==> src/rtl/popcnt_pkg.sv <==
// ---------------------------------------------------------------------------
// popcnt_pkg
// Shared constants and elaboration-time helpers for the pipelined popcount.
// The input vector is cut into CHUNK_W-bit chunks, and each chunk is counted
// by one 6-input LUT. The per-chunk counts are then reduced by a registered
// binary adder tree.
//   calc_nchunk : number of chunks for a given vector width
//   calc_depth  : number of adder-tree levels for a given chunk count
//   nodes_at    : number of tree nodes at a given level
//   lvl_width   : bit width of the nodes at a given level
// ---------------------------------------------------------------------------
package popcnt_pkg;

    localparam int CHUNK_W     = 6;
    localparam int CHUNK_CNT_W = 3;

    function automatic int calc_nchunk(input int vec_width);
        return (vec_width + CHUNK_W - 1) / CHUNK_W;
    endfunction

    // ceil(log2(nchunk)); 0 when a single chunk needs no reduction.
    function automatic int calc_depth(input int nchunk);
        int d;
        d = 0;
        while ((1 << d) < nchunk) d++;
        return d;
    endfunction

    // Level 0 holds the chunk counts. Every later level halves the node
    // count, rounding up, so an odd node passes straight through.
    function automatic int nodes_at(input int nchunk, input int lvl);
        return (nchunk + (1 << lvl) - 1) >> lvl;
    endfunction

    // Each level gains one bit and is capped at the final count width.
    // Level l sums at most 6*2^l ones, so the cap never drops a carry.
    function automatic int lvl_width(input int lvl, input int popcnt_w);
        if (lvl == 0) return CHUNK_CNT_W;
        return (CHUNK_CNT_W + lvl < popcnt_w) ? CHUNK_CNT_W + lvl : popcnt_w;
    endfunction

endpackage

==> src/rtl/lut6_popcount.sv <==
// ---------------------------------------------------------------------------
// lut6_popcount
// Purely combinational count of the ones in a 6-bit chunk. The function has
// six inputs, so each result bit fits in a single 6-input LUT.
//   bits : 6-bit chunk
//   cnt  : number of ones in bits (0..6)
// ---------------------------------------------------------------------------
module lut6_popcount
    import popcnt_pkg::*;
(
    input  logic [CHUNK_W-1:0]     bits,
    output logic [CHUNK_CNT_W-1:0] cnt
);

    always_comb begin
        // NOTE: cnt gets a default before the loop, so no path leaves it unassigned and no latch is inferred.
        cnt = '0;
        for (int i = 0; i < CHUNK_W; i++) begin
            // NOTE: blocking assignment here, because each iteration has to read the value that was just accumulated.
            cnt = cnt + CHUNK_CNT_W'(bits[i]);
        end
    end

endmodule

==> src/rtl/vec_popcount_pipe.sv <==
// ---------------------------------------------------------------------------
// vec_popcount_pipe
// Pipelined population count with a threshold compare. Stage 0 registers
// the per-chunk LUT counts. Each following stage registers one level of the
// adder tree. The last level also performs the compare against thresh and
// drives the outputs. Latency is 1 + DEPTH cycles.
// All stages advance together when the output slot is free or is being
// drained (adv). A tag and a threshold shadow travel with each stage.
//   clk, rst_n          : clock, asynchronous active-low reset
//   in_valid / in_ready : input handshake (in_vec, in_tag, thresh)
//   out_valid/out_ready : output handshake (out_cnt, out_tag, out_ge)
//   out_cnt             : number of ones in the accepted vector
//   out_tag             : tag of the same transaction
//   out_ge              : out_cnt >= thresh sampled at accept
// ---------------------------------------------------------------------------
module vec_popcount_pipe
    import popcnt_pkg::*;
#(
    parameter int VEC_WIDTH    = 64,
    parameter int TAG_WIDTH    = 8,
    parameter int POPCNT_WIDTH = $clog2(VEC_WIDTH + 1)
) (
    input  logic                    clk,
    input  logic                    rst_n,
    input  logic                    in_valid,
    output logic                    in_ready,
    input  logic [VEC_WIDTH-1:0]    in_vec,
    input  logic [TAG_WIDTH-1:0]    in_tag,
    input  logic [POPCNT_WIDTH-1:0] thresh,
    output logic                    out_valid,
    input  logic                    out_ready,
    output logic [POPCNT_WIDTH-1:0] out_cnt,
    output logic [TAG_WIDTH-1:0]    out_tag,
    output logic                    out_ge
);

    localparam int NCHUNK = calc_nchunk(VEC_WIDTH);
    localparam int DEPTH  = calc_depth(NCHUNK);
    localparam int NSTG   = DEPTH + 1;
    localparam int PAD_W  = NCHUNK * CHUNK_W;

    logic                    adv;
    logic [NSTG-1:0]         vld_q;
    logic [PAD_W-1:0]        vec_pad;
    logic [POPCNT_WIDTH-1:0] fin_cnt;

    assign adv       = out_ready || !out_valid;
    // rst_n is included so that in_ready stays low while reset is held. Without
    // it, the empty pipe would report ready during reset.
    assign in_ready  = adv && rst_n;
    assign out_valid = vld_q[DEPTH];
    assign vec_pad   = PAD_W'(in_vec);   // top chunk zero-padded

    always_ff @(posedge clk or negedge rst_n) begin
        if (!rst_n) begin
            vld_q <= '0;
        end else if (adv) begin
            // NOTE: non-blocking, so every stage samples its predecessor's pre-edge value.
            vld_q <= (vld_q << 1) | NSTG'(in_valid);
        end
    end

    for (genvar l = 0; l <= DEPTH; l++) begin : gen_lvl
        localparam int NN = nodes_at(NCHUNK, l);
        localparam int LW = lvl_width(l, POPCNT_WIDTH);

        // Inputs to the register of this level (or to the output stage).
        logic [LW-1:0]           node_d [NN];
        logic [TAG_WIDTH-1:0]    tag_d;
        logic [POPCNT_WIDTH-1:0] thr_d;

        if (l == 0) begin : gen_src
            for (genvar c = 0; c < NCHUNK; c++) begin : gen_chunk
                lut6_popcount u_lut (
                    .bits (vec_pad[c*CHUNK_W +: CHUNK_W]),
                    .cnt  (node_d[c])
                );
            end
            assign tag_d = in_tag;
            assign thr_d = thresh;
        end else begin : gen_src
            localparam int PN = nodes_at(NCHUNK, l - 1);
            for (genvar i = 0; i < NN; i++) begin : gen_add
                if (2 * i + 1 < PN) begin : gen_pair
                    assign node_d[i] = LW'(gen_lvl[l-1].gen_reg.node_q[2*i])
                                     + LW'(gen_lvl[l-1].gen_reg.node_q[2*i+1]);
                end else begin : gen_pass
                    assign node_d[i] = LW'(gen_lvl[l-1].gen_reg.node_q[2*i]);
                end
            end
            assign tag_d = gen_lvl[l-1].gen_reg.tag_q;
            assign thr_d = gen_lvl[l-1].gen_reg.thr_q;
        end

        if (l < DEPTH) begin : gen_reg
            logic [LW-1:0]           node_q [NN];
            logic [TAG_WIDTH-1:0]    tag_q;
            logic [POPCNT_WIDTH-1:0] thr_q;

            // NOTE: the data, tag and thresh stage registers have no reset. The stage valid bit qualifies them, and leaving them unreset keeps the reset net off the datapath.
            always_ff @(posedge clk) begin
                if (adv) begin
                    node_q <= node_d;
                    tag_q  <= tag_d;
                    thr_q  <= thr_d;
                end
            end
        end
    end

    // Final tree level: the last add and the threshold compare share this cycle.
    assign fin_cnt = POPCNT_WIDTH'(gen_lvl[DEPTH].node_d[0]);

    always_ff @(posedge clk or negedge rst_n) begin
        if (!rst_n) begin
            out_cnt <= '0;
            out_tag <= '0;
            out_ge  <= 1'b0;
        end else if (adv) begin
            out_cnt <= fin_cnt;
            out_tag <= gen_lvl[DEPTH].tag_d;
            out_ge  <= (fin_cnt >= gen_lvl[DEPTH].thr_d);
        end
    end

endmodule

==> config.mk <==
export PLATFORM = asap7
export DESIGN_NAME = vec_popcount_pipe
export DESIGN_NICKNAME = d
export VERILOG_FILES = /design/src/rtl/popcnt_pkg.sv /design/src/rtl/lut6_popcount.sv /design/src/rtl/vec_popcount_pipe.sv
export SDC_FILE = /design/constraint.sdc
export NUM_CORES = 1
export LEC_CHECK = 0
export BUFFER_PORTS_ARGS = -buffer_cell BUFx2_ASAP7_75t_R
export CAP_MARGIN = 15
export CORE_UTILIZATION = 50
export CORNER = TC
export CTS_BUF_LIST = BUFx8_ASAP7_75t_R
export CTS_CLUSTER_SIZE = 25
export DETAILED_ROUTE_END_ITERATION = 12
export PLACE_DENSITY = 0.72
export SLEW_MARGIN = 30
export SYNTH_ARGS = -nofsm -noshare
export SYNTH_HDL_FRONTEND = slang
export SYNTH_HIERARCHICAL = 1
export SYNTH_MINIMUM_KEEP_SIZE = 0
export SYNTH_SLANG_ARGS = --single-unit
==> constraint.sdc <==
# times in ps, capacitances in fF
create_clock -name clk -period 933 [get_ports clk]
set_input_delay 279.9 -clock clk [delete_from_list [all_inputs] [get_ports clk]]
set_output_delay 279.9 -clock clk [all_outputs]
set_load 5 [all_outputs]
==> flow_metrics.py, run 1 <==
metrics = {
    "run_status": {
        "status": "finished clean",
    },
    "synth": {
        "yosysTopAreaCell": "DFFHQNx1",
        "synth_area_leaders": "DFFHQNx1, FAx1, AND2x2, DFFASRHQNx1, AOI21x1",
        "ys.flop_type": "DFFHQNx1",
        "syn_area_um2": 111.9,
        "synth_seq_cells": 163,
        "yosys.area.top_type_share_pct": 37.01,
        "syn_inst": 823,
        "ys_types": 34,
        "avgSynthCellArea_um2": 0.1359,
        "seq_area_frac_synth_pct": 44.13,
        "synthArstFlopShare_pct": 12.88,
        "ys_warn_count": 43,
    },
    "setup_path": {
        "critPathLaunchType": "input port",
        "rr_worst_depth": 10,
        "crit-reg2reg-launch": "gen_lvl[3].gen_reg.node_q[0]",
        "worstSetupEndpoint": "in_ready",
        "worst_ep_required_time_ps": 653,
        "r2r_slack_ps": 470,
        "rr_endpoint": "out_ge",
        "crit_path_end_kind": "primary output",
        "crit_type": "input port to primary output",
        "worst-path-max-fanout": 22,
        "crit_arrival_ps": 405,
        "critPathLaunch": "rst_n",
    },
    "clock_network": {
        "cts.path.max_buffers": 2,
        "clock_sinks": 163,
        "cts_made_buffers": 17,
        "htreeDepth": 4,
        "cts-root-buf": "BUFx8",
        "cts_tree": "built",
        "cts.clk_slew.worst_paths_ps": 16,
        "clkLatencyLatePin_ps": 63,
        "cts_setup_buffers": 0,
        "cts.repair.resized": 0,
        "hold_buffers": 0,
    },
    "power_and_ir_drop": {
        "power.total_mw": 1.061,
        "p_leak_nw": 92.50,
        "ir_worst_vdd_mv": 2.546,
        "power_density_mw_per_mm2": 8414,
    },
    "routing": {
        "route.detailed.drc": 0,
        "drtPass1Iterations": 3,
        "vias": 6040,
        "dr.first_iter.drc_count": 220,
        "drt_wl_total_um": 1432,
        "routedWlPerCell_um": 1.360,
        "drt.antenna.violating_nets": 0,
        "avgViaCountPerCell": 5.736,
    },
    "timing": {
        "slew_viol_final": 0,
        "clock.fmax_mhz": 1460,
        "grt_setup_unrepaired": "no",
        "post-route-min-period_ps": 684.7,
        "worstMarginPinSlew_ps": 170.0,
        "finalSetupViolCount": 0,
        "tns_ps": 0,
        "period_share_pct": 73.39,
        "finalClockSkew_ps": 4.579,
        "finalHoldViolCount": 0,
        "slew_headroom_pct": 46.86,
    },
    "final_layout": {
        "syn_to_final_growth_pct": 12.67,
        "register_area_um2": 49.37,
        "final_cell_mix": "INVx1, DFFHQNx1, BUFx2, AND2x2, AO21x1",
        "fin_nets": 1071,
        "stdcell_count": 1053,
        "fill_cells": 1185,
        "final_common_cell": "INVx1",
        "diodes": 0,
        "multiInputGateArea_um2": 52.75,
        "layout-drive-gt1-share_pct": 31.60,
    },
    "die": {
        "core_area_um2": 221.3,
        "rows": 55,
        "start_util_pct": 50.55,
        "fp.dieW_um": 16.96,
        "die_area_um2": 287.6,
        "die_h_um": 16.96,
        "io_pins": 101,
    },
    "global_routing": {
        "grt-ovfl-total": 0,
        "grt_max_degree": 187,
        "grt_usage_pct": 6.549,
        "grt_pass1_wl_um": 2522,
        "grt_pass1_vias": 5976,
    },
    "job": {
        "drv_cap": 0,
    },
    "min_path": {
        "hp-class": "flop to flop",
        "min_from": "gen_lvl[1].gen_reg.tag_q[6]",
    },
    "place": {
        "place_inst": 1020,
        "hpwl_um": 1037,
        "place_congestion": 0.5214,
        "placement.io_buffers": 100,
    },
}
state kept, by name (all words and copies together) (netlist names):
register,flops
gen_lvl.gen_reg.node_q,82
out_tag,8
gen_lvl.gen_reg.thr_q,28
vld_q,5
out_cnt,7
out_ge,1
gen_lvl.gen_reg.tag_q,32
cell usage after synthesis (all sizes together) (2+ instances only):
master / instances
MAJ: 4
FA: 57
OR3: 4
INV: 154
NAND2: 39
OA21: 36
AOI21: 61
OA211: 2
OAI21: 3
XOR2: 23
NOR2: 51
AO21: 68
DFFHQN: 142
DFFASRHQN: 21
XNOR2: 5
AND3: 2
BUF: 39
OR2: 3
AND2: 97
cell families after synthesis:
family | count (synthesis) | synth area share [%]
XOR/XNOR | 28 | 4.170
AND/OR/NAND/NOR | 199 | 15.61
adder cells (fa/ha/maj) | 61 | 10.87
AO/OA/AOI/OAI | 177 | 16.50
buffers and inverters | 193 | 8.641
other | 2 | 0.07820
flip-flops | 163 | 44.13
power by group:
group | switching [mW] | internal, mW | leakage (nW)
Clock | 0.0720 | 0.0729 | 5.35
Sequential | 0.0672 | 0.379 | 36.4
Combinational | 0.229 | 0.240 | 50.7
Total | 0.368 | 0.693 | 92.5
layout make-up:
| class | count | share of cell area (%) |
|---|---|---|
| multi-input cells | 465 | 41.85 |
| tie cells | 23 | 0.7981 |
| inverters | 154 | 5.344 |
| flip-flops and latches | 163 | 39.17 |
| well taps | 110 | 2.545 |
| clock buffers | 19 | 2.637 |
| clock inverters | 12 | 0.6478 |
| repair buffers | 107 | 7.010 |
worst min path at each step:
| stage | cells after the start | to |
|---|---|---|
| 6_report | 1 | gen_lvl[2].gen_reg.tag_q[6] |
| 3_5_place_dp | 1 | gen_lvl[2].gen_reg.thr_q[6] |
| 5_1_grt | 1 | gen_lvl[2].gen_reg.thr_q[3] |
| 4_1_cts | 1 | gen_lvl[2].gen_reg.thr_q[3] |
| 3_3_place_gp | 1 | gen_lvl[3].gen_reg.tag_q[5] |
| 2_1_floorplan | 1 | gen_lvl[3].gen_reg.node_q[2] |
critical path, stage by stage:
cell    delay, ps
BUFx2          47
AND2x2         43
BUFx2          29
per-stage QoR:
step / hold WS (ps) / area (um2) / worst slack [ps] / utilization, %
3_5_place_dp: 51.61 / 121.0 / 245.9 / 54.68
4_1_cts: 49.15 / 125.2 / 247.2 / 56.55
2_1_floorplan: 50.67 / 112.8 / 227.1 / -
3_3_place_gp: 51.37 / 120.7 / 247.6 / 54.55
6_report: 49.08 / 126.0 / 248.3 / 56.95
5_1_grt: 49.85 / 126.0 / 241.0 / 56.95
per-layer routing:
layer / GRT usage (%) / wire [um]
M7: 0 / 0
M6: 0 / 0
M5: 2.436 / 58
M4: 2.585 / 96
M3: 11.93 / 656
M2: 15.52 / 620
No activity file was read; power rests on OpenSTA's default activity.
==> run 2, diff against run 1 <==
Clock period 933 ps to 720 ps, I/O delays scaled along.
==> run 2 against run 1 <==
Effect of this change:
- highest routed layer unchanged
- utilization increased by 0.21 points
- first-iteration DRC count decreased by 16%
- register-to-register slack worse by 220 ps
- combinational power is 30% higher
- global-route usage rose by 0.28 points
- clock power grew 39%
- largest cell class unchanged
- critical path depth is the same
- count of clock-buffer cells in the layout up 1
- sequential share of layout area is 0.14 points lower
- power increased by 31%
- wire length is 1.6% higher
- final area is 0.37% higher
==> flow_metrics.py, run 2 (synthesis results as in run 1) <==
metrics = {
    "routing": {
        "drtPass1Iterations": 3,
        "drt.antenna.violating_nets": 0,
        "drt_wl_total_um": 1455,
        "vias": 6025,
        "route.detailed.drc": 0,
        "avgViaCountPerCell": 5.722,
        "dr.first_iter.drc_count": 185,
        "routedWlPerCell_um": 1.382,
    },
    "die": {
        "die_area_um2": 287.6,
        "io_pins": 101,
        "fp.dieW_um": 16.96,
        "core_area_um2": 221.3,
        "start_util_pct": 50.55,
        "rows": 55,
        "die_h_um": 16.96,
    },
    "clock_network": {
        "clkLatencyLatePin_ps": 63,
        "cts-root-buf": "BUFx8",
        "cts_made_buffers": 17,
        "hold_buffers": 0,
        "cts.clk_slew.worst_paths_ps": 18,
        "cts.repair.resized": 0,
        "clock_sinks": 163,
        "cts.path.max_buffers": 2,
        "htreeDepth": 4,
        "cts_setup_buffers": 0,
        "cts_tree": "built",
    },
    "timing": {
        "finalSetupViolCount": 0,
        "holdWs_ps": 48.00,
        "grt_setup_unrepaired": "no",
        "worstMarginPinSlew_ps": 203.7,
        "finalHoldViolCount": 0,
        "tns_ps": 0,
        "slew_headroom_pct": 36.34,
        "clock.fmax_mhz": 1797,
        "period_share_pct": 77.31,
        "worst_slack_ps": 163.4,
        "slew_viol_final": 0,
        "finalClockSkew_ps": 4.821,
        "post-route-min-period_ps": 556.6,
    },
    "power_and_ir_drop": {
        "ir_worst_vdd_mv": 3.153,
        "power_density_mw_per_mm2": 10960,
        "swShare_pct": 34.85,
        "p_leak_nw": 92.93,
        "p_sw_uw": 483.4,
        "share_seq_of_total_power_pct": 41.7,
        "combPwrFrac_pct": 43.8,
        "p_clk_share_pct": 14.5,
        "power.total_mw": 1.387,
        "intPower_uw": 903.6,
    },
    "run_status": {
        "status": "finished clean",
    },
    "global_routing": {
        "grt-ovfl-total": 0,
        "grt_pass1_wl_um": 2626,
        "grt_max_degree": 178,
        "grt_pass1_vias": 6179,
        "grt_usage_pct": 6.833,
    },
    "setup_path": {
        "rr_endpoint": "out_ge",
        "crit_arrival_ps": 341,
        "crit-reg2reg-launch": "gen_lvl[3].gen_reg.node_q[6]",
        "crit_path_end_kind": "primary output",
        "crit_type": "input port to primary output",
        "critPathLaunchType": "input port",
        "worst_ep_required_time_ps": 504,
        "rr_worst_depth": 10,
        "r2r_slack_ps": 247,
        "worst-path-max-fanout": 22,
    },
    "final_layout": {
        "reg_top3": "gen_lvl.gen_reg.node_q x82, gen_lvl.gen_reg.tag_q x32, gen_lvl.gen_reg.thr_q x28",
        "layout-drive-gt1-share_pct": 31.81,
        "final_cell_area_um2": 126.5,
        "final_cell_mix": "INVx1, DFFHQNx1, BUFx2, AND2x2, AO21x1",
        "largest_register_ffs": 82,
        "final_common_cell": "INVx1",
        "fin_nets": 1070,
        "stdcell_count": 1053,
        "final_core_util_pct": 57.16,
        "diodes": 0,
        "syn_to_final_growth_pct": 13.09,
        "registers.top_by_ff_count": "gen_lvl.gen_reg.node_q",
    },
    "place": {
        "place_inst": 1019,
        "placement.io_buffers": 100,
        "place_congestion": 0.5326,
        "preCtsSetupSlack_ps": 162.2,
        "hpwl_um": 1053,
        "postPlaceCellArea_um2": 120.9,
    },
    "min_path": {
        "hp-class": "flop to flop",
        "hold_end": "gen_lvl[3].gen_reg.tag_q[1]",
        "whs_path_depth": 1,
        "min_from": "gen_lvl[2].gen_reg.tag_q[1]",
    },
    "job": {
        "drv_cap": 0,
    },
}
## run 2: power by group through the flow
stage,registers (mW),logic [mW],clock network [mW]
2_1_floorplan,0.574,0.561,0
3_3_place_gp,0.589,0.601,0
3_5_place_dp,0.589,0.608,0
4_1_cts,0.579,0.609,0.204
5_1_grt,0.586,0.644,0.213
6_report,0.578,0.608,0.201
## run 2: cell type report
class	instances	area, um2
tie	23	1.006
tap	110	3.208
sequential	163	49.37
clock inverter	12	1.196
clock buffer	20	3.499
inverter	154	6.736
multi-input combinational	465	52.75
fill	1181	94.81
timing repair buffer	106	8.748
## run 2: worst max-delay path by stage
stage / from / end / slack (ps)
after floorplan: out_ready / in_ready / 142
after global placement: rst_n / in_ready / 162
after detailed placement: rst_n / in_ready / 162
after CTS: rst_n / in_ready / 162
after global routing: rst_n / in_ready / 155
final: rst_n / in_ready / 163
## run 2: worst max-delay path, cell delays in order
cell and delay [ps]:
BUFx2 46, AND2x2 43, BUFx2 29
## run 2: layer usage
metal | vias up | routed length (um) | track usage [%]
M1 | 2553 | - | -
M7 | - | 0 | 0
M2 | 3217 | 624 | 16.06
M3 | 186 | 665 | 12.50
M4 | 69 | 104 | 2.736
M6 | 0 | 0 | 0
M5 | 0 | 62 | 2.564
==> run 3, diff against run 2 <==
Settings changed: ABC_AREA from default to 1.
Clock period 720 ps to 515 ps, I/O delays scaled along.
==> run 3 against run 2 <==
Effect of this change:
- clock power up 36%
- sequential share of layout area shrank 0.13 points
- worst hold slack better by 3.3 ps
==> flow_metrics.py, run 3 <==
metrics = {
    "global_routing": {
        "grt_pass1_wl_um": 2698,
        "grt_max_degree": 135,
        "grt_usage_pct": 7.081,
        "grt-ovfl-total": 0,
        "grt_pass1_vias": 6327,
    },
    "final_layout": {
        "syn_to_final_growth_pct": 13.32,
        "register_area_um2": 49.37,
        "diodes": 0,
        "final_cell_mix": "INVx1, AO21x1, DFFHQNx1, NOR2x1, BUFx2",
        "reg_top3": "gen_lvl.gen_reg.node_q x82, gen_lvl.gen_reg.tag_q x32, gen_lvl.gen_reg.thr_q x28",
        "layout-drive-gt1-share_pct": 20.31,
        "stdcell_count": 1080,
        "largest_register_ffs": 82,
        "multiInputGateArea_um2": 51.16,
        "fin_nets": 1097,
        "fill_cells": 1169,
        "registers.top_by_ff_count": "gen_lvl.gen_reg.node_q",
        "final_common_cell": "INVx1",
    },
    "place": {
        "placement.io_buffers": 100,
        "place_inst": 1046,
        "hpwl_um": 1140,
        "place_congestion": 0.5171,
    },
    "setup_path": {
        "crit_family": "buffers and inverters",
        "critPathMostFrequentCell": "BUFx2",
        "cp_slowest_cell": "BUFx2",
        "critPathLaunch": "out_ready",
        "r2r_slack_ps": 129,
        "critPathLaunchType": "input port",
        "crit_chain": "BUFx2, NOR2x2, INVx5, AND2x2, BUFx2",
        "worst_ep_required_time_ps": 361,
        "rr_worst_depth": 11,
        "critPathBufInv": 3,
        "crit_path_end_kind": "primary output",
        "worstSetupEndpoint": "in_ready",
        "crit-reg2reg-launch": "gen_lvl[3].gen_reg.node_q[6]",
        "slowest_delay_ps": 29,
        "critical_path_depth": 5,
        "rr_endpoint": "out_ge",
        "crit_arrival_ps": 254,
        "crit_type": "input port to primary output",
        "worst-path-max-fanout": 2,
    },
    "power_and_ir_drop": {
        "p_leak_nw": 92.40,
        "swShare_pct": 36.85,
        "p_sw_uw": 744.1,
        "p_clk_share_pct": 13.6,
        "intPower_mw": 1.275,
        "share_seq_of_total_power_pct": 40.3,
        "ir_worst_vdd_mv": 4.688,
        "combPwrFrac_pct": 46.1,
        "power_density_mw_per_mm2": 15910,
        "power.total_mw": 2.019,
    },
    "min_path": {
        "min_from": "gen_lvl[1].gen_reg.thr_q[2]",
        "hp-class": "flop to flop",
    },
    "synth": {
        "ys_warn_count": 43,
        "syn_inst": 849,
        "avgSynthCellArea_um2": 0.1319,
        "seq_area_frac_synth_pct": 44.08,
        "yosysTopAreaCell": "DFFHQNx1",
        "synth_common_cells": "INVx1, AO21x1, DFFHQNx1",
        "yosys.area.top_type_share_pct": 36.97,
        "ys.flop_type": "DFFHQNx1",
        "ys_types": 32,
        "synth_most_common_cell": "INVx1",
        "synth_area_leaders": "DFFHQNx1, AO21x1, FAx1, NOR2x1, DFFASRHQNx1",
        "synthArstFlopShare_pct": 12.88,
        "syn_area_um2": 112.0,
        "synth_seq_cells": 163,
    },
    "clock_network": {
        "cts-root-buf": "BUFx8",
        "htreeDepth": 4,
        "clock_sinks": 163,
        "clkLatencyLatePin_ps": 62,
        "cts.repair.resized": 0,
        "cts_tree": "built",
        "cts.clk_slew.worst_paths_ps": 16,
        "cts_setup_buffers": 0,
        "cts_made_buffers": 17,
        "hold_buffers": 0,
        "cts.path.max_buffers": 2,
    },
    "timing": {
        "finalHoldViolCount": 0,
        "worstMarginPinSlew_ps": 124.5,
        "period_share_pct": 79.23,
        "grt_setup_unrepaired": "no",
        "tns_ps": 0,
        "slew_viol_final": 0,
        "holdWs_ps": 51.28,
        "finalClockSkew_ps": 4.172,
        "finalSetupViolCount": 0,
        "clock.fmax_mhz": 2451,
        "slew_headroom_pct": 61.09,
        "post-route-min-period_ps": 408.1,
    },
    "die": {
        "start_util_pct": 50.61,
        "rows": 55,
        "fp.dieW_um": 16.97,
        "core_area_um2": 221.3,
        "die_h_um": 16.97,
        "io_pins": 101,
        "die_area_um2": 287.8,
    },
    "routing": {
        "route.detailed.drc": 0,
        "vias": 6326,
        "routedWlPerCell_um": 1.403,
        "dr.first_iter.drc_count": 161,
        "drt.antenna.violating_nets": 0,
        "drtPass1Iterations": 4,
        "drt_wl_total_um": 1515,
        "avgViaCountPerCell": 5.857,
    },
    "run_status": {
        "status": "finished clean",
    },
    "job": {
        "drv_cap": 0,
    },
}
## run 3: changes by cell type in the layout (fill, tap and decap cells not counted), sizes merged, moves of 9 or more
cell   delta
AO21     +93
NOR2     +57
AOI21    -55
AND2     -53
OAI21    +39
OA21     -35
NAND2    -28
INV      +24
OAI22     +9
## run 3: power by group through the flow
stage / sequential [mW] / clock [mW] / combinational (mW)
detailed placement: 0.830 / 0 / 0.927
floorplan: 0.806 / 0 / 0.859
finish: 0.814 / 0.274 / 0.931
global route: 0.826 / 0.290 / 0.989
global placement: 0.828 / 0 / 0.905
CTS: 0.816 / 0.279 / 0.929
## run 3: per-stage QoR
stage,worst slack [ps],util (%),instance area (um2)
final,106.9,57.35,126.9
after CTS,105.8,56.95,126.0
after global routing,103.6,57.35,126.9
after global placement,90.72,54.42,120.4
after floorplan,77.83,-,112.9
after detailed placement,106.3,54.96,121.6
## run 3: layout make-up
class                      instances  share of cell area (%)
clock buffer                      21                   2.895
clock inverter                    11                  0.5744
inverter                         178                   6.192
multi-input combinational        464                   40.31
sequential                       163                   38.90
tap                              110                   2.527
tie                               23                  0.7926
timing repair buffer             110                   7.812
## run 3: routing by layer
metal / wire length [um] / global-route usage [%] / vias to the layer above
M1: - / - / 2636
M2: 645 / 16.55 / 3376
M3: 686 / 13.15 / 240
M4: 125 / 2.805 / 74
M5: 56 / 2.521 / 0
M6: 0 / 0 / 0
M7: 0 / 0 / -
## run 3: worst min path at each step
stage	to	slack (ps)	depth (start not counted)
floorplan	gen_lvl[2].gen_reg.node_q[1]	50	1
finish	gen_lvl[1].gen_reg.thr_q[2]	51	1
global placement	gen_lvl[1].gen_reg.thr_q[6]	51	1
CTS	gen_lvl[1].gen_reg.thr_q[2]	52	1
detailed placement	gen_lvl[1].gen_reg.thr_q[2]	52	1
global route	gen_lvl[2].gen_reg.node_q[1]	53	1
## run 3: logic make-up (layout without fill, tap and decap cells)
family          Yosys count  in the layout  share of synthesized area (%)
buf+inv                 220            320                          10.17
simple gates            167            167                          13.28
flops                   163            163                          44.08
other cells               2             23                        0.07810
compound gates          222            222                          19.24
xor+xnor                 18             18                          2.773
fa+ha+maj                57             57                          10.39
